$ cat src/rtl/vga_timing_defs.sv
// Shared VGA timing package: 640x480@60 constants, derived totals and sync
// start positions, receiver FSM encodings, and a small saturating helper.
// The VGA generator uses the same package.
package vga_timing_defs;

  localparam int VGA_H_ACTIVE = 640;
  localparam int VGA_H_FP     = 16;
  localparam int VGA_H_SYNC   = 96;
  localparam int VGA_H_BP     = 48;
  localparam int VGA_V_ACTIVE = 480;
  localparam int VGA_V_FP     = 10;
  localparam int VGA_V_SYNC   = 2;
  localparam int VGA_V_BP     = 33;

  localparam int VGA_H_TOTAL  = VGA_H_ACTIVE + VGA_H_FP + VGA_H_SYNC + VGA_H_BP;
  localparam int VGA_V_TOTAL  = VGA_V_ACTIVE + VGA_V_FP + VGA_V_SYNC + VGA_V_BP;
  localparam int VGA_HS_START = VGA_H_ACTIVE + VGA_H_FP;
  localparam int VGA_VS_START = VGA_V_ACTIVE + VGA_V_FP;

  typedef enum logic [1:0] {
    ST_SEARCH = 2'd0,
    ST_HLOCK  = 2'd1,
    ST_LOCKED = 2'd2
  } rx_state_e;

  // 10-bit increment that sticks at all-ones
  function automatic logic [9:0] sat_inc10(input logic [9:0] v);
    return (v == 10'h3FF) ? v : v + 10'd1;
  endfunction

endpackage

$ cat src/rtl/vga_sync_edge_det.sv
// Two-flop sync sampler with asserted-edge detect. POL is the asserted level.
// The edge is flagged in the cycle where the first flop shows the asserted
// level and the second flop does not.
module vga_sync_edge_det #(
  parameter logic POL = 1'b0
) (
  input  logic pclk,
  input  logic rst,
  input  logic s_in,
  output logic s_edge
);

  logic s_d, s_q, s2_d, s_q2;

  // next values: plain shift
  always_comb begin
    s_d  = s_in;
    s2_d = s_q;
  end

  // sampler flops reset to the idle level so reset release never fakes an edge
  always_ff @(posedge pclk or negedge rst) begin
    if (!rst) begin
      s_q  <= ~POL;
      s_q2 <= ~POL;
    end else begin
      s_q  <= s_d;
      s_q2 <= s2_d;
    end
  end

  assign s_edge = (s_q == POL) && (s_q2 != POL);

endmodule

$ cat src/rtl/vga_sync_receiver.sv
// VGA sync receiver: locks a local hcount/vcount reconstruction onto incoming
// hsync/vsync, regenerates display/eof, flags lock, sync errors and loss of
// signal. Optional line/frame period measurement under VGA_RX_MEASURE_EN.
module vga_sync_receiver
  import vga_timing_defs::*;
#(
  parameter int H_ACTIVE   = VGA_H_ACTIVE,
  parameter int H_FP       = VGA_H_FP,
  parameter int H_SYNC     = VGA_H_SYNC,
  parameter int H_BP       = VGA_H_BP,
  parameter int V_ACTIVE   = VGA_V_ACTIVE,
  parameter int V_FP       = VGA_V_FP,
  parameter int V_SYNC     = VGA_V_SYNC,
  parameter int V_BP       = VGA_V_BP,
  parameter int HSYNC_POL  = 0,
  parameter int VSYNC_POL  = 0,
  parameter int LOCK_LINES = 4
) (
  input  logic       pclk,
  input  logic       rst,
  input  logic       hsync_in,
  input  logic       vsync_in,
  output logic [9:0] hcount_rx,
  output logic [9:0] vcount_rx,
  output logic       display_rx,
  output logic       eof_rx,
  output logic       locked,
  output logic       sync_err,
  output logic       no_signal,
  output logic [9:0] meas_htotal,
  output logic [9:0] meas_vtotal
);

  localparam int         MW        = $clog2(LOCK_LINES + 1);
  localparam logic [9:0] H_LAST    = 10'(H_ACTIVE + H_FP + H_SYNC + H_BP - 1);
  localparam logic [9:0] V_LAST    = 10'(V_ACTIVE + V_FP + V_SYNC + V_BP - 1);
  localparam logic [9:0] HS_START  = 10'(H_ACTIVE + H_FP);
  localparam logic [9:0] VS_START  = 10'(V_ACTIVE + V_FP);
  localparam logic [9:0] H_ACT     = 10'(H_ACTIVE);
  localparam logic [9:0] V_ACT     = 10'(V_ACTIVE);
  localparam logic [10:0] WD_LIMIT = 11'(2 * (H_ACTIVE + H_FP + H_SYNC + H_BP));

  logic hs_edge, vs_edge;

  vga_sync_edge_det #(.POL(1'(HSYNC_POL))) u_hs (
    .pclk(pclk), .rst(rst), .s_in(hsync_in), .s_edge(hs_edge)
  );
  vga_sync_edge_det #(.POL(1'(VSYNC_POL))) u_vs (
    .pclk(pclk), .rst(rst), .s_in(vsync_in), .s_edge(vs_edge)
  );

  rx_state_e     state_q, state_d;
  logic [9:0]    hcount_q, hcount_d, vcount_q, vcount_d;
  logic [MW-1:0] match_q, match_d;
  logic          locked_q, locked_d;
  logic [10:0]   wdog_q, wdog_d;
  logic          err_c;

  // state register; watchdog resets saturated so no_signal starts high
  always_ff @(posedge pclk or negedge rst) begin
    if (!rst) begin
      state_q  <= ST_SEARCH;
      hcount_q <= '0;
      vcount_q <= '0;
      match_q  <= '0;
      locked_q <= 1'b0;
      wdog_q   <= 11'h7FF;
    end else begin
      state_q  <= state_d;
      hcount_q <= hcount_d;
      vcount_q <= vcount_d;
      match_q  <= match_d;
      locked_q <= locked_d;
      wdog_q   <= wdog_d;
    end
  end

  // next state: free-running counters, realigned by hsync only while searching
  always_comb begin
    logic h_at, v_at, h_wrap;
    h_at     = (hcount_q == HS_START);
    v_at     = (hcount_q == 10'd0) && (vcount_q == VS_START);
    h_wrap   = (hcount_q == H_LAST);
    hcount_d = h_wrap ? 10'd0 : hcount_q + 10'd1;
    vcount_d = h_wrap ? ((vcount_q == V_LAST) ? 10'd0 : vcount_q + 10'd1) : vcount_q;
    state_d  = state_q;
    match_d  = match_q;
    err_c    = 1'b0;
    case (state_q)
      ST_SEARCH: begin
        if (hs_edge) begin
          hcount_d = HS_START + 10'd1;
          match_d  = h_at ? match_q + MW'(1) : MW'(1);
          if (match_d == MW'(LOCK_LINES)) state_d = ST_HLOCK;
        end
      end
      ST_HLOCK: begin
        err_c = (hs_edge != h_at) || (vs_edge && (hcount_q != 10'd0));
        if (!err_c && vs_edge) begin
          vcount_d = VS_START;
          state_d  = ST_LOCKED;
        end
      end
      ST_LOCKED: begin
        // h and v violations fold into one pulse
        err_c = (hs_edge != h_at) || (vs_edge != v_at);
      end
      default: state_d = ST_SEARCH;
    endcase
    if (err_c) begin
      state_d = ST_SEARCH;
      match_d = '0;
    end
    locked_d = (state_d == ST_LOCKED);
    wdog_d   = hs_edge ? 11'd0 : ((wdog_q == 11'h7FF) ? wdog_q : wdog_q + 11'd1);
  end

  // outputs decoded from registered state
  always_comb begin
    sync_err   = err_c;
    display_rx = locked_q && (hcount_q < H_ACT) && (vcount_q < V_ACT);
    eof_rx     = locked_q && (hcount_q == H_ACT) && (vcount_q == V_ACT);
    no_signal  = (wdog_q >= WD_LIMIT);
  end

  assign hcount_rx = hcount_q;
  assign vcount_rx = vcount_q;
  assign locked    = locked_q;

`ifdef VGA_RX_MEASURE_EN
  logic [9:0] hper_q, hper_d, hmeas_q, hmeas_d;
  logic [9:0] vlines_q, vlines_d, vmeas_q, vmeas_d;
  logic       hseen_q, hseen_d, vseen_q, vseen_d;

  // measurement next values; the first edge after reset only arms the measure
  always_comb begin
    hper_d   = hs_edge ? 10'd1 : sat_inc10(hper_q);
    hmeas_d  = (hs_edge && hseen_q) ? hper_q : hmeas_q;
    hseen_d  = hseen_q | hs_edge;
    vlines_d = vs_edge ? 10'd0 : (hs_edge ? sat_inc10(vlines_q) : vlines_q);
    vmeas_d  = (vs_edge && vseen_q) ? vlines_q : vmeas_q;
    vseen_d  = vseen_q | vs_edge;
  end

  // measurement registers
  always_ff @(posedge pclk or negedge rst) begin
    if (!rst) begin
      hper_q   <= '0;
      hmeas_q  <= '0;
      hseen_q  <= 1'b0;
      vlines_q <= '0;
      vmeas_q  <= '0;
      vseen_q  <= 1'b0;
    end else begin
      hper_q   <= hper_d;
      hmeas_q  <= hmeas_d;
      hseen_q  <= hseen_d;
      vlines_q <= vlines_d;
      vmeas_q  <= vmeas_d;
      vseen_q  <= vseen_d;
    end
  end

  assign meas_htotal = hmeas_q;
  assign meas_vtotal = vmeas_q;
`else
  assign meas_htotal = '0;
  assign meas_vtotal = '0;
`endif

endmodule

$ cat config.mk
export PLATFORM = asap7
export DESIGN_NAME = vga_sync_receiver
export DESIGN_NICKNAME = d
export VERILOG_FILES = /design/src/rtl/vga_timing_defs.sv /design/src/rtl/vga_sync_edge_det.sv /design/src/rtl/vga_sync_receiver.sv
export SDC_FILE = /design/constraint.sdc
export NUM_CORES = 1
export LEC_CHECK = 0
export BUFFER_PORTS_ARGS = -buffer_cell BUFx2_ASAP7_75t_R
export CAP_MARGIN = 40
export CORE_ASPECT_RATIO = 1.25
export CORE_UTILIZATION = 54
export CORNER = BC
export CTS_BUF_LIST = BUFx2_ASAP7_75t_R BUFx4_ASAP7_75t_R BUFx8_ASAP7_75t_R
export CTS_CLUSTER_SIZE = 28
export DETAILED_ROUTE_END_ITERATION = 10
export PLACE_DENSITY_LB_ADDON = 0.05
export SETUP_SLACK_MARGIN = 10.0
export SLEW_MARGIN = 20
export SYNTH_ARGS = -nofsm -noshare
export SYNTH_HDL_FRONTEND = slang
export SYNTH_SLANG_ARGS = --single-unit
$ cat constraint.sdc
# times in ps, capacitances in fF
create_clock -name pclk -period 440 [get_ports pclk]
set_clock_uncertainty 15 [all_clocks]
set_input_delay 0 -clock pclk [delete_from_list [all_inputs] [get_ports pclk]]
set_output_delay 0 -clock pclk [all_outputs]
set_load 10 [all_outputs]
Word-level counts from Yosys, hierarchy flattened
Cells that the tools add are included.

Reductions and logical operators: 18. $add $sub $neg: 4. Muxes and demuxes: 19. Equal/unequal tests: 14. Order comparisons: 3. Bitwise gates (word level): 2.

Operators by type and width (count): two-way mux 10 bit (7); equality test 10 bit (second input constant) (4); two-way mux 11 bit (2); adder 10 x 1 -> 10 bit (second input constant) (2); equality test 10 x 9 -> 1 bit (second input constant) (2); two-way mux 3 bit (4); adder 11 x 1 -> 11 bit (second input constant) (1); equality test 11 bit (second input constant) (1); greater-or-equal comparator 11 bit (second input constant) (1); logical NOT 10 bit (1); less-than comparator 10 bit (second input constant) (1); less-than comparator 10 x 9 -> 1 bit (second input constant) (1); nonzero test 10 bit (1); logical AND 1 bit (9); two-way mux 2 bit (4); one-hot mux 2 bit (3 select lines) (1); equality test 2 bit (second input constant) (2); nonzero test 2 bit (2); adder 3 x 1 -> 3 bit (second input constant) (1); equality test 3 bit (second input constant) (1); equality test 2 x 1 -> 1 bit (second input constant) (1); logical NOT 2 bit (1); logical OR 1 bit (2); != test 1 bit (2); 5 further kinds (6).

Word-level logic and storage cells: 70. Input port bits: 4. Register bits: 41.

Depth between registers and ports, before layout
Depth after elaboration: 10. Mapped depth: 7. Gate-level depth less buffers: 5.

Modules after synthesis
From an unflattened synthesis, not the netlist that was laid out.

Cell total of the unflattened synthesis: 249. Area total of the unflattened synthesis: 33.272 µm².

By module, submodules not included: vga_sync_receiver (sequential area each 13.647 µm², cells each 239, area an instance 31.201 µm², instances 1); vga_sync_edge_det (sequential area each 0.758 µm², cells each 5, area an instance 1.035 µm², instances 2).

Worst setup path before layout
No wires, ideal clock.

Kind: flip-flop to flip-flop. Start: register hcount_q[9] (netlist: hcount_rx[9]). End: register match_q[2]. Slack: 196.8 ps. Data arrival time: 213.3 ps. Cell stages (with the launch flop): 7. Path buffers: 1. Period minus slack after synthesis: 243.2 ps. Cell sequence: DFFASRHQNx1 INVx1 AND4x1 BUFx2 AND5x1 OR2x2 AND4x1.

Longest elaborated chain between the ends: 7.

Ends and longest elaborated chain: start, declared (RTL line vga_sync_receiver.sv:53) `logic [9:0] hcount_q, hcount_d, vcount_q, vcount_d;`; start signal, assigned (RTL line vga_sync_receiver.sv:70) `hcount_q <= hcount_d;`; logical NOT 10 bit (RTL line vga_sync_receiver.sv:82) `v_at = (hcount_q == 10'd0) && (vcount_q == VS_START);`; logical AND 1 bit (RTL line vga_sync_receiver.sv:82); != test 1 bit (RTL line vga_sync_receiver.sv:106) `err_c = (hs_edge != h_at) || (vs_edge != v_at);`; logical OR 1 bit (RTL line vga_sync_receiver.sv:106); one-hot mux 1 bit (2 select lines) (RTL line vga_sync_receiver.sv:89) `case (state_q)`; nonzero test 2 bit (no source line); AND reduction 2 bit (no source line); end signal, assigned (RTL line vga_sync_receiver.sv:72) `match_q <= match_d;`; end, declared (RTL line vga_sync_receiver.sv:54) `logic [MW-1:0] match_q, match_d;`.

Parallel ways exist; a longest one is shown, timed or not. The select of a mux whose other input is x is not followed. A chain may end at the register's enable or synchronous reset.

Worst setup path after layout
Start: register vcount_q[5] (netlist: vcount_rx[5]). End: output sync_err.

Longest elaborated chain between the ends: 5.

Ends and longest elaborated chain: start, declared (RTL line vga_sync_receiver.sv:53); start signal, assigned (RTL line vga_sync_receiver.sv:71) `vcount_q <= vcount_d;`; equality test 10 x 9 -> 1 bit (RTL line vga_sync_receiver.sv:82); logical AND 1 bit (RTL line vga_sync_receiver.sv:82); != test 1 bit (RTL line vga_sync_receiver.sv:106); logical OR 1 bit (RTL line vga_sync_receiver.sv:106); one-hot mux 1 bit (2 select lines) (RTL line vga_sync_receiver.sv:89); end, declared (RTL line vga_sync_receiver.sv:28) `output logic sync_err,`.

No other way between the ends.

==> results.sh <==
export IMPL_layout_drive_gt1_share=0.294
export IMPL_insertedDiodeCount=0
export IMPL_place_area_um2=39.5
export IMPL_p_leak_nw=20.8
export IMPL_dr_pass1_iters=2
export IMPL_final_common_cell="BUFx2"
export IMPL_cts_buffer_depth=2
export IMPL_grt_pass1_wl_um=1050
export IMPL_die_area_um2=101
export IMPL_area_delta_synth_final_pct=17.9
export IMPL_gp_congestion=0.553
export IMPL_switchingPower_mw=0.160
export IMPL_period_share=0.622
export IMPL_synth_comb_area_leader="simple AND/OR/NAND/NOR gates"
export IMPL_cts_resized=0
export IMPL_via_per_inst=6.14
export IMPL_clkPwrFrac=0.203
export IMPL_design_area_um2=41.3
export IMPL_start_util=0.552
export IMPL_rows=33
export IMPL_crit_type="reg -> out"
export IMPL_setup_violations=0
export IMPL_avgSynthCellArea_um2=0.138
export IMPL_post_route_util=0.651
export IMPL_syn_area_um2=35.0
export IMPL_timing_hold_violations_final=0
export IMPL_critPathMaxStageDelay_ps=60
export IMPL_placeableCoreArea_um2=63.5
export IMPL_rsz0062_at_grt="no"
export IMPL_synth_top_area_share=0.433
export IMPL_holdBufCountCts=16
export IMPL_synth_xor_area_frac=0.0520
export IMPL_ios=49
export IMPL_hp_class="in -> async"
export IMPL_maxSlewHeadroom=0.745
export IMPL_ys_async_sr_fraction=1.00
export IMPL_nets=340
export IMPL_max_cap_violations=0
export IMPL_synth_flop_cell="DFFASRHQNx1"
export IMPL_crit_buf_inv=1
export IMPL_cts_tree="built"
export IMPL_powerDensity_nw_per_um2=8650
export IMPL_fp_dieH_um=11.0
export IMPL_clk_latency_ps=39
export IMPL_finalCriticalPeriod_ps=274
export IMPL_routed_wirelength_um=626
export IMPL_timing_critical_path_depth=6
export IMPL_placed_cells=379
export IMPL_synthAdderAreaFrac=0
export IMPL_crit_required_ps=425
export IMPL_p_total_mw=0.357
export IMPL_p_seq_frac=0.393
export IMPL_synth_cells=254
export IMPL_numClockSinks=40
export IMPL_cpLargestDelayFamily="simple AND/OR/NAND/NOR gates"
export IMPL_synth_compound_area_frac=0.0974
export IMPL_setup_tns_ps=0
export IMPL_drcViolationCount=0
export IMPL_drt_iter0_drc=33
export IMPL_critical_path_max_fanout=6
export IMPL_antenna_left=0
export IMPL_p_int_mw=0.198
export IMPL_synthTopCellsByArea="DFFASRHQNx1, BUFx2, NAND2x1, INVx1, AND4x1"
export IMPL_switching_share=0.446
export IMPL_cp_arrival_ps=259
export IMPL_grt_pass1_vias=2328
export IMPL_post_cts_setup_buffers=0
export IMPL_status="completed"
export IMPL_fmax_ghz=3.65
export IMPL_ys_seq_elements=40
export IMPL_grt_max_degree=26
export IMPL_cp_cell_sequence="OR4x1 > OR2x2 > OR5x1 > OA21x2 > NAND3x1 > BUFx2"
export IMPL_yosys_area_top_type="DFFASRHQNx1"
export IMPL_crit_path_start_kind="flip-flop"
export IMPL_cts_inserted_buffers=5
export IMPL_pwr_share_comb=0.403
export IMPL_via_count=2476
export IMPL_peakVddDrop_uv=2370
export IMPL_setup_slack_ps=166
export IMPL_hold_slack_ps=0.222
export IMPL_tightest_slew_ps=81.7
export IMPL_htree_levels=2
export IMPL_synthSimpleGateAreaFrac=0.318
export IMPL_rr_worst_depth=5
export IMPL_grt_total_usage=0.0785
export IMPL_cts_root_buf="BUFx2"
export IMPL_slew_viol_final=0
export IMPL_numPortBuffers=28
export IMPL_final_cell_mix="BUFx2, DFFASRHQNx1, TIEHIx1"
export IMPL_dieWidth_um=9.20
export IMPL_crit_slowest_cell="DFFASRHQNx1"
export IMPL_ys_warn_count=1
export IMPL_grt_overflow=0
export IMPL_final_cells=403
export IMPL_place_hpwl_um=459
export IMPL_wire_per_inst_um=1.55
export IMPL_clk_pin_slew_worst_paths_ps=27
export IMPL_ys_seq_area_frac=0.433
export IMPL_crit_path_end_kind="primary output"
export IMPL_synth_distinct_cells=36
export IMPL_place_ws_ps=185
-- synthesized netlist by cell type (all sizes together), types with 2 or more instances --
cell type and count:
AND4 13, AND3 13, OAI21 6, NAND2 18, INV 31, OA21 4, NOR2 9, OR2 9
NAND3 3, AO21 9, OR5 6, NOR3 2, OA211 4, DFFASRHQN 40, AND2 10, BUF 27
AOI21 3, OR4 8, XNOR2 10, AND5 4, OR3 18
-- flip-flops by register name, summed over array words and instances, names as in the netlist, 3 cells and up --
register   cells
vcount_rx     10
wdog_q        11
hcount_rx     10
match_q        3
-- metal layers --
| layer | GRT usage | share of wire | routed length (µm) | up-vias |
|---|---|---|---|---|
| M5 | 0.0245 | 0.037 | 23 | 0 |
| M7 | 0 | 0 | 0 | - |
| M6 | 0 | 0 | 0 | 0 |
| M1 | - | - | - | 945 |
| M2 | 0.168 | 0.37 | 230 | 1361 |
| M4 | 0.0215 | 0.070 | 44 | 37 |
| M3 | 0.168 | 0.52 | 328 | 133 |
-- power groups by stage --
stage	registers (mW)	logic, mW	clock network, mW
finish	0.140	0.144	0.0726
global route	0.142	0.149	0.0775
CTS	0.140	0.144	0.0736
detailed placement	0.144	0.141	0
global placement	0.143	0.141	0
floorplan	0.141	0.127	0
-- area by class of cell --
cell class	count	area, µm²
well taps	66	1.92
flip-flops and latches	40	15.2
clock inverters	2	0.117
fillers	389	22.2
multi-input cells	154	16.4
inverters	31	1.37
repair buffers	44	3.21
clock buffers	6	0.539
tie cells	60	2.62
-- kinds of logic (layout without fill, tap and decap cells) --
group	count (synthesis)	after routing
compound gates	30	30
xor+xnor	11	11
buf+inv	58	83
flops	40	40
other cells	2	60
simple gates	113	113
-- path summary, 6_finish.rpt --
check                             startpoint      endpoint  slack, ps
worst min-delay path                     rst  vcount_rx[7]        0.2
min in group pclk                   vsync_in     u_vs.s2_d          2
max in group asynchronous                rst    wdog_q[10]        369
worst max-delay path            vcount_rx[5]      sync_err        166
worst min register to register     u_vs.s2_d     u_vs.s_q2         21
worst max register to register  hcount_rx[4]  vcount_rx[8]        180
-- worst reg2reg max path, stage by stage (launching register included) --
cell and delay (ps):
DFFASRHQNx1 59, OR5x2 50, OR5x1 56, OR5x1 43, XNOR2x1 10, OR2x2 15
Note: power is estimated with default switching activity, not from simulation.
